**config.mk**
```make
export PLATFORM = asap7
export DESIGN_NAME = phy_tx_sched
export DESIGN_NICKNAME = d
export VERILOG_FILES = /design/src/rtl/phy_tx_sched.sv
export SDC_FILE = /design/constraint.sdc
export NUM_CORES = 1
export LEC_CHECK = 0
export BUFFER_PORTS_ARGS = -buffer_cell BUFx2_ASAP7_75t_R
export CORE_MARGIN = 2
export CORE_UTILIZATION = 57
export CORNER = BC
export CTS_CLUSTER_DIAMETER = 15
export DETAILED_ROUTE_END_ITERATION = 12
export GPL_TIMING_DRIVEN = 0
export PLACE_DENSITY = 0.87
export SLEW_MARGIN = 0
export SYNTH_ARGS = -nofsm -noshare
export SYNTH_HDL_FRONTEND = slang
export SYNTH_SLANG_ARGS = --single-unit
```
**constraint.sdc**
```tcl
# times in ps, capacitances in fF
create_clock -name clock1 -period 480 [get_ports clock1]
set_input_delay 72 -clock clock1 [delete_from_list [all_inputs] [get_ports clock1]]
set_output_delay 72 -clock clock1 [all_outputs]
set_load 0.5 [all_outputs]
```
**src/rtl/phy_tx_sched.sv**
```systemverilog
// Two-port round-robin packet scheduler feeding phy_tx: one packet at a time,
// fixed idle gap after each packet, orphan (non-sop) beats drained while idle.
module phy_tx_sched #(
  parameter int GAP = 2
) (
  input  logic        clock1,
  input  logic        reset_L,
  input  logic        tx_en,
  input  logic        req0_valid,
  input  logic        req0_sop,
  input  logic        req0_eop,
  input  logic [31:0] req0_data,
  input  logic        req1_valid,
  input  logic        req1_sop,
  input  logic        req1_eop,
  input  logic [31:0] req1_data,
  output logic        req0_ready,
  output logic        req1_ready,
  output logic [31:0] data_out,
  output logic        valid,
  output logic [15:0] pkt_cnt0,
  output logic [15:0] pkt_cnt1,
  output logic [7:0]  drop_cnt,
  output logic        busy
);

  localparam logic [1:0] ST_IDLE = 2'd0;
  localparam logic [1:0] ST_SEND = 2'd1;
  localparam logic [1:0] ST_GAP  = 2'd2;
  localparam logic [3:0] GAP_LEN = 4'(GAP);

  logic [1:0]  state_q, state_d;
  logic        gnt_q, gnt_d;
  logic        prio_q, prio_d;
  logic [3:0]  gap_cnt_q, gap_cnt_d;
  logic [31:0] data_q, data_d;
  logic        valid_q, valid_d;
  logic [15:0] pkt_cnt0_q, pkt_cnt0_d;
  logic [15:0] pkt_cnt1_q, pkt_cnt1_d;
  logic [7:0]  drop_cnt_q, drop_cnt_d;

  logic        elig0_s, elig1_s;
  logic        drain0_s, drain1_s;
  logic        send0_s, send1_s;
  logic        beat_valid_s, beat_eop_s;
  logic [31:0] beat_data_s;
  logic [8:0]  drop_sum_s;

  // Ready is a pure decode of state in SEND; in IDLE it only drains orphans.
  always_comb begin
    elig0_s      = req0_valid & req0_sop;
    elig1_s      = req1_valid & req1_sop;
    drain0_s     = (state_q == ST_IDLE) & req0_valid & ~req0_sop;
    drain1_s     = (state_q == ST_IDLE) & req1_valid & ~req1_sop;
    send0_s      = (state_q == ST_SEND) & ~gnt_q;
    send1_s      = (state_q == ST_SEND) & gnt_q;
    req0_ready   = reset_L & (send0_s | drain0_s);
    req1_ready   = reset_L & (send1_s | drain1_s);
    beat_valid_s = gnt_q ? req1_valid : req0_valid;
    beat_eop_s   = gnt_q ? req1_eop   : req0_eop;
    beat_data_s  = gnt_q ? req1_data  : req0_data;
    drop_sum_s   = {1'b0, drop_cnt_q} + {8'd0, drain0_s} + {8'd0, drain1_s};
  end

  // Next-state, datapath and counter updates.
  always_comb begin
    state_d    = state_q;
    gnt_d      = gnt_q;
    prio_d     = prio_q;
    gap_cnt_d  = gap_cnt_q;
    data_d     = data_q;
    valid_d    = 1'b0;
    pkt_cnt0_d = pkt_cnt0_q;
    pkt_cnt1_d = pkt_cnt1_q;
    drop_cnt_d = drop_sum_s[8] ? 8'hFF : drop_sum_s[7:0];
    case (state_q)
      ST_IDLE: begin
        if (tx_en && (elig0_s || elig1_s)) begin
          state_d = ST_SEND;
          if (elig0_s && elig1_s) begin
            gnt_d = prio_q;
          end else begin
            gnt_d = elig1_s;
          end
        end else begin
          state_d = ST_IDLE;
        end
      end
      ST_SEND: begin
        if (beat_valid_s) begin
          valid_d = 1'b1;
          data_d  = beat_data_s;
          if (beat_eop_s) begin
            prio_d = ~gnt_q;
            if (gnt_q) begin
              pkt_cnt1_d = pkt_cnt1_q + 16'd1;
            end else begin
              pkt_cnt0_d = pkt_cnt0_q + 16'd1;
            end
            if (GAP_LEN == 4'd0) begin
              state_d = ST_IDLE;
            end else begin
              state_d   = ST_GAP;
              gap_cnt_d = GAP_LEN;
            end
          end else begin
            state_d = ST_SEND;
          end
        end else begin
          state_d = ST_SEND;
        end
      end
      ST_GAP: begin
        // The gap cycle that sees a count of 1 is the last one.
        if (gap_cnt_q <= 4'd1) begin
          state_d   = ST_IDLE;
          gap_cnt_d = 4'd0;
        end else begin
          gap_cnt_d = gap_cnt_q - 4'd1;
        end
      end
      default: begin
        state_d   = ST_IDLE;
        gap_cnt_d = 4'd0;
      end
    endcase
  end

  // State and output registers.
  always_ff @(posedge clock1 or negedge reset_L) begin
    if (!reset_L) begin
      state_q    <= ST_IDLE;
      gnt_q      <= 1'b0;
      prio_q     <= 1'b0;
      gap_cnt_q  <= 4'd0;
      data_q     <= 32'h0;
      valid_q    <= 1'b0;
      pkt_cnt0_q <= 16'd0;
      pkt_cnt1_q <= 16'd0;
      drop_cnt_q <= 8'd0;
    end else begin
      state_q    <= state_d;
      gnt_q      <= gnt_d;
      prio_q     <= prio_d;
      gap_cnt_q  <= gap_cnt_d;
      data_q     <= data_d;
      valid_q    <= valid_d;
      pkt_cnt0_q <= pkt_cnt0_d;
      pkt_cnt1_q <= pkt_cnt1_d;
      drop_cnt_q <= drop_cnt_d;
    end
  end

  assign data_out = data_q;
  assign valid    = valid_q;
  assign pkt_cnt0 = pkt_cnt0_q;
  assign pkt_cnt1 = pkt_cnt1_q;
  assign drop_cnt = drop_cnt_q;
  assign busy     = (state_q != ST_IDLE);

endmodule

```
==> impl_metrics.csv, run 1 <==
group,metric,value,unit
outcome,status,"completed",
worst_setup_path,setup.worst_path.start,"reset_L",
power,leakagePower,42.10,nW
power,powerDensity,14720,nW/um^2
worst_setup_path,reg2reg_slack,210,ps
detailed_routing,drc_errors,0,
worst_setup_path,reg2regPathDepth,7,
synth,synth_top_area_frac,0.4771,
clock_network,clockBufferDepth,2,
die,coreArea,108.0,sq um
power,comb_power_share,0.514,
timing,min_period,315.4,ps
timing,fin_crit_sh,0.6572,
die,ios,149,
clock_network,cts_buffers,9,
synth,yosysSeqAreaShare,0.4771,
placement,port_buffers,147,
clock_network,root_buffer,"BUFx2",
final_layout,finalInstanceArea,82.45,sq um
worst_setup_path,path_class,"primary input to output port",
detailed_routing,drt-vias-per-instance,6.374,
synth,ys_ff_latch,81,
synth,ys_types,31,
placement,hpwl,1193,um
synth,synthCells,461,
synth,synth_area_leaders,"DFFASRHQNx1 48%, OR3x1 6.5%, AND2x2 6.1%",
hold_path,hp-start,"gap_cnt_q[3]",
die,rows,38,
timing,skew,5.215,ps
placement,dpl-instance-area,80.79,sq um
worst_setup_path,rr_endpoint,"drop_cnt[1]",
worst_setup_path,rr_startpoint,"state_q[0]",
placement,dp.cells,764,
placement,gp_congestion,0.5797,
clock_network,cts.hold.buffers_added,0,
job,max_cap_violations,0,
placement,dp_slack,164.2,ps
timing,layout_setup_ws,164.6,ps
clock_network,clk_pin_slew,25,ps
timing,slew_headroom,0.1270,
synth,yosysTopAreaCell,"DFFASRHQNx1",
worst_setup_path,crit_end,"req1_ready",
timing,tightestPinTransition,279.4,ps
detailed_routing,dr.first_iter.drc_count,131,
die,die_w,14.63,um
final_layout,nNetsFinal,773,
synth,ys_warn_count,1,
final_layout,antenna_cells,0,
clock_network,cts_resized,0,
die,die_area,213.9,sq um
detailed_routing,drtPass1Iterations,4,
power,swShare,0.3563,
detailed_routing,wl,1496,um
worst_setup_path,startpoint_type,"primary input",
global_route,grt_max_degree,84,
final_layout,area_growth,28.12,%
synth,synth_area_per_cell,0.1396,sq um
final_layout,final_common_cell,"BUFx2",
final_layout,fin_cells,780,
global_route,grt_pass1_vias,4563,
timing,drv_slew,0,
clock_network,cts_tree,"built",
die,initial_core_util,0.5957,
timing,max_freq,3.170,GHz
clock_network,cts_sinks,81,
timing,setup_viol,0,
detailed_routing,num_vias,4972,
hold_path,hold_class,"register to register",
power,clkPwrFrac,0.131,
timing,fin_setup_tns,0,ps
worst_setup_path,end_kind,"output port",
power,switchingPower,0.0004325,W
worst_setup_path,required,408,ps
final_layout,final_cell_mix,"175 x BUFx2, 81 x INVx1, 81 x DFFASRHQNx1, 81 x TIEHIx1, 48 x OR3x1",
clock_network,cts_setup_buffers,0,
power,irDropWorstVdd,7.442,mV
clock_network,clk_latency,48,ps
timing,hold_violations,0,
detailed_routing,ant_nets,0,
worst_setup_path,path_max_fanout,83,
worst_setup_path,arrival,243,ps
detailed_routing,wl_per_cell,1.918,um
power,power.internal,0.0007811,W
global_route,gr-total-overflow,0,
clock_network,htreeDepth,3,
timing,rsz0062_at_grt,"false",
global_route,grt_usage,0.08299,
power,power_frac_seq,0.355,
global_route,grt_pass1_wl,2308,um
final_layout,drive_gt1_frac,0.4233,
synth,synth_area,64.36,sq um
die,die_y,14.63,um
-- flip-flops by register name (all words and copies together) (netlist names) --
name,cells
data_out,32
pkt_cnt0,16
pkt_cnt1,16
drop_cnt,8
gap_cnt_q,4
state_q,2
gnt_q,1
prio_q,1
valid,1
-- cell families after synthesis --
family                     share of synthesized area
other                                      0.0006797
DFF                                           0.4771
buffers and inverters                        0.08609
and+or+nand+nor                               0.2114
AOI/OAI and AO/OA                             0.1522
xor gates and xnor gates                     0.06932
adders and majority gates                   0.003172
-- metal layers --
layer,GRT usage,routed length [um],vias to the layer above
M7,0,0,-
M2,0.1793,507,2655
M6,0,0,0
M1,-,-,1878
M4,0.04202,202,98
M3,0.1552,680,341
M5,0.03412,105,0
-- worst min-delay path by stage --
| stage | end | slack (ps) | cells after the start |
|---|---|---|---|
| after floorplan | gap_cnt_q[3] | 36 | 1 |
| after global placement | gap_cnt_q[3] | 37 | 1 |
| after detailed placement | gap_cnt_q[3] | 39 | 1 |
| after CTS | gap_cnt_q[3] | 39 | 1 |
| after global routing | gap_cnt_q[3] | 39 | 1 |
| final | gap_cnt_q[3] | 38 | 1 |
-- layout make-up --
class	instances	area, sq um
sequential	81	30.71
multi-input combinational	274	28.07
fill	556	25.59
timing repair buffer	147	10.72
inverter	81	3.543
tie	81	3.543
tap	76	2.216
buffer	24	1.997
clock buffer	13	1.414
clock inverter	3	0.2479
-- per-stage QoR --
| stage | util | power, W | hold WS, ps |
|---|---|---|---|
| after floorplan | - | 0.0008915 | 36.07 |
| after CTS | 0.7632 | 0.001219 | 38.66 |
| final | 0.7632 | 0.001214 | 38.00 |
| after global routing | 0.7632 | 0.001262 | 39.21 |
| after detailed placement | 0.7478 | 0.001063 | 38.65 |
| after global placement | 0.7478 | 0.001053 | 37.37 |
-- Yosys cell counts --
master	n
DFFASRHQNx1	81
INVx1	81
OR3x1	48
AND2x2	45
AO21x1	44
OA21x2	35
BUFx2	19
XNOR2x2	17
OR4x1	13
NAND2x1	12
OAI21x1	11
XNOR2x1	9
OR2x2	8
OR5x1	8
NOR2x1	4
AND3x1	3
AND4x1	3
AOI21x1	3
BUFx6f	3
BUFx3	2
OA211x2	2
AND5x1	1
AO22x1	1
AO31x2	1
AOI22x1	1
FAx1	1
NAND2x2	1
NOR3x1	1
OR4x2	1
TIEHIx1	1
XOR2x2	1
-- critical path, cell delays in order --
cell    delay (ps)
BUFx2           79
AND2x2          49
BUFx2           15
-- power groups by stage --
stage               combinational (W)  clock, W  sequential, W
finish                       0.000623  0.000159       0.000431
global route                 0.000656  0.000170       0.000436
CTS                          0.000628  0.000161       0.000431
detailed placement           0.000624         0       0.000439
global placement             0.000616         0       0.000436
floorplan                    0.000461         0       0.000431
(Power assumes the default switching activity.)
==> inputs of run 2 (changes only) <==
--- a/config.mk
+++ b/config.mk
@@ -7,12 +7,12 @@
 export LEC_CHECK = 0
 export BUFFER_PORTS_ARGS = -buffer_cell BUFx2_ASAP7_75t_R
 export CORE_MARGIN = 2
-export CORE_UTILIZATION = 57
+export CORE_UTILIZATION = 53
 export CORNER = BC
 export CTS_CLUSTER_DIAMETER = 15
 export DETAILED_ROUTE_END_ITERATION = 12
 export GPL_TIMING_DRIVEN = 0
-export PLACE_DENSITY = 0.87
+export PLACE_DENSITY = 0.82
 export SLEW_MARGIN = 0
 export SYNTH_ARGS = -nofsm -noshare
 export SYNTH_HDL_FRONTEND = slang
==> constraint.sdc (replaced) <==
# times in ps, capacitances in fF
create_clock -name clock1 -period 310 [get_ports clock1]
set_input_delay 46.5 -clock clock1 [delete_from_list [all_inputs] [get_ports clock1]]
set_output_delay 46.5 -clock clock1 [all_outputs]
set_load 0.5 [all_outputs]
==> impl_metrics.csv, run 2 (synthesized netlist as in run 1, its figures left out) <==
group,metric,value,unit
die,coreArea,118.4,sq um
die,die_area,225.6,sq um
outcome,status,"completed",
hold_path,hp-start,"req1_eop",
timing,skew,3.012,ps
detailed_routing,wl_per_cell,1.874,um
final_layout,filler_cell_count,678,
job,max_cap_violations,0,
detailed_routing,drt-vias-per-instance,6.348,
final_layout,final_common_cell,"BUFx2",
power,irDropWorstVdd,13.09,mV
final_layout,multi_input_area,28.07,sq um
final_layout,ff_latch_area,30.71,sq um
detailed_routing,drtPass1Iterations,4,
clock_network,clk_latency,48,ps
die,ios,149,
global_route,grt_use_m4,0.02982,
clock_network,cts_tree,"built",
global_route,grt_max_degree,84,
global_route,grt_usage,0.07768,
global_route,grt_use_m2,0.1643,
placement,hpwl,1178,um
global_route,gr-total-overflow,0,
clock_network,cts_sinks,81,
final_layout,largest_reg_flops,32,
power,leakagePower,42.12,nW
timing,min_period,279.2,ps
worst_setup_path,arrival,233,ps
die,die_w,15.02,um
power,power.total,0.001875,W
placement,port_buffers,147,
timing,fin_setup_tns,0,ps
timing,tightestPinTransition,310.6,ps
hold_path,hold_depth,3,
die,die_y,15.02,um
timing,hold_violations,0,
power,powerDensity,22710,nW/um^2
worst_setup_path,reg2regPathDepth,7,
clock_network,cts_resized,0,
die,initial_core_util,0.5436,
hold_path,hold_class,"primary input to register",
final_layout,antenna_cells,0,
global_route,grt_use_m3,0.1502,
detailed_routing,wl,1469,um
global_route,grt_pass1_vias,4698,
clock_network,cts.hold.buffers_added,0,
detailed_routing,drc_errors,0,
final_layout,drive_gt1_frac,0.4233,
die,rows,40,
placement,gp_congestion,0.5951,
placement,dp.cells,768,
final_layout,nNetsFinal,773,
worst_setup_path,path_max_fanout,83,
worst_setup_path,startpoint_type,"primary input",
clock_network,cts_setup_buffers,0,
detailed_routing,ant_nets,0,
clock_network,clockBufferDepth,2,
timing,setup_viol,0,
clock_network,htreeDepth,3,
detailed_routing,num_vias,4977,
detailed_routing,dr.first_iter.drc_count,127,
timing,max_freq,3.582,GHz
worst_setup_path,end_kind,"output port",
final_layout,fin_cells,784,
worst_setup_path,path_class,"primary input to output port",
clock_network,cts_buffers,9,
final_layout,area_growth,28.27,%
timing,slew_headroom,0.02929,
global_route,grt_pass1_wl,2334,um
worst_setup_path,rr_startpoint,"state_q[0]",
global_route,gr-max-usage-layer,"M2",
final_layout,final_cell_mix,"166 x BUFx2, 81 x INVx1, 81 x DFFASRHQNx1, 81 x TIEHIx1, 48 x OR3x1",
timing,rsz0062_at_grt,"false",
timing,drv_slew,0,
clock_network,clk_pin_slew,19,ps
timing,fin_crit_sh,0.9006,
clock_network,root_buffer,"BUFx4",
worst_setup_path,setup.worst_path.start,"reset_L",
worst_setup_path,required,264,ps
-- run 2: power by group --
part	switching [W]	internal, W
clock network	0.000144	0.000103
registers	0.0000894	0.000578
logic	0.000438	0.000522
-- run 2: critical path, stage by stage --
cell	delay, ps
BUFx2	67
AND2x2	53
BUFx2	15
-- run 2: through the flow --
stage	utilization	hold slack, ps	cell area [sq um]	setup slack, ps
after floorplan	-	29.60	67.86	59.72
after global placement	0.6834	37.47	80.90	44.66
after detailed placement	0.6834	38.61	80.90	41.81
after CTS	0.6973	22.10	82.55	37.92
after global routing	0.6973	22.24	82.55	27.21
final	0.6973	23.24	82.55	30.80
-- run 2: worst paths after layout --
path                           endpoint  slack [ps]
max                          req0_ready          31
min                              prio_q          23
max reg2reg                 drop_cnt[1]          38
min reg2reg                gap_cnt_q[3]          39
max in group asynchronous   pkt_cnt1[9]         198
min in group asynchronous  data_out[19]          33
-- run 2: layer usage --
metal | share of wire | wire length, um | vias up
M7 | 0 | 0 | -
M6 | 0 | 0 | 0
M5 | 0.079 | 116 | 0
M4 | 0.10 | 150 | 107
M3 | 0.47 | 690 | 347
M2 | 0.35 | 511 | 2647
M1 | - | - | 1876
-- run 2: cell type report --
cell class	count	area share
Tie cell	81	0.04292
Inverter	81	0.04292
Clock inverter	6	0.006005
Timing Repair Buffer	147	0.1298
Sequential cell	81	0.3720
Multi-Input combinational cell	274	0.3400
Clock buffer	10	0.01395
Tap cell	80	0.02826
Buffer	24	0.02420
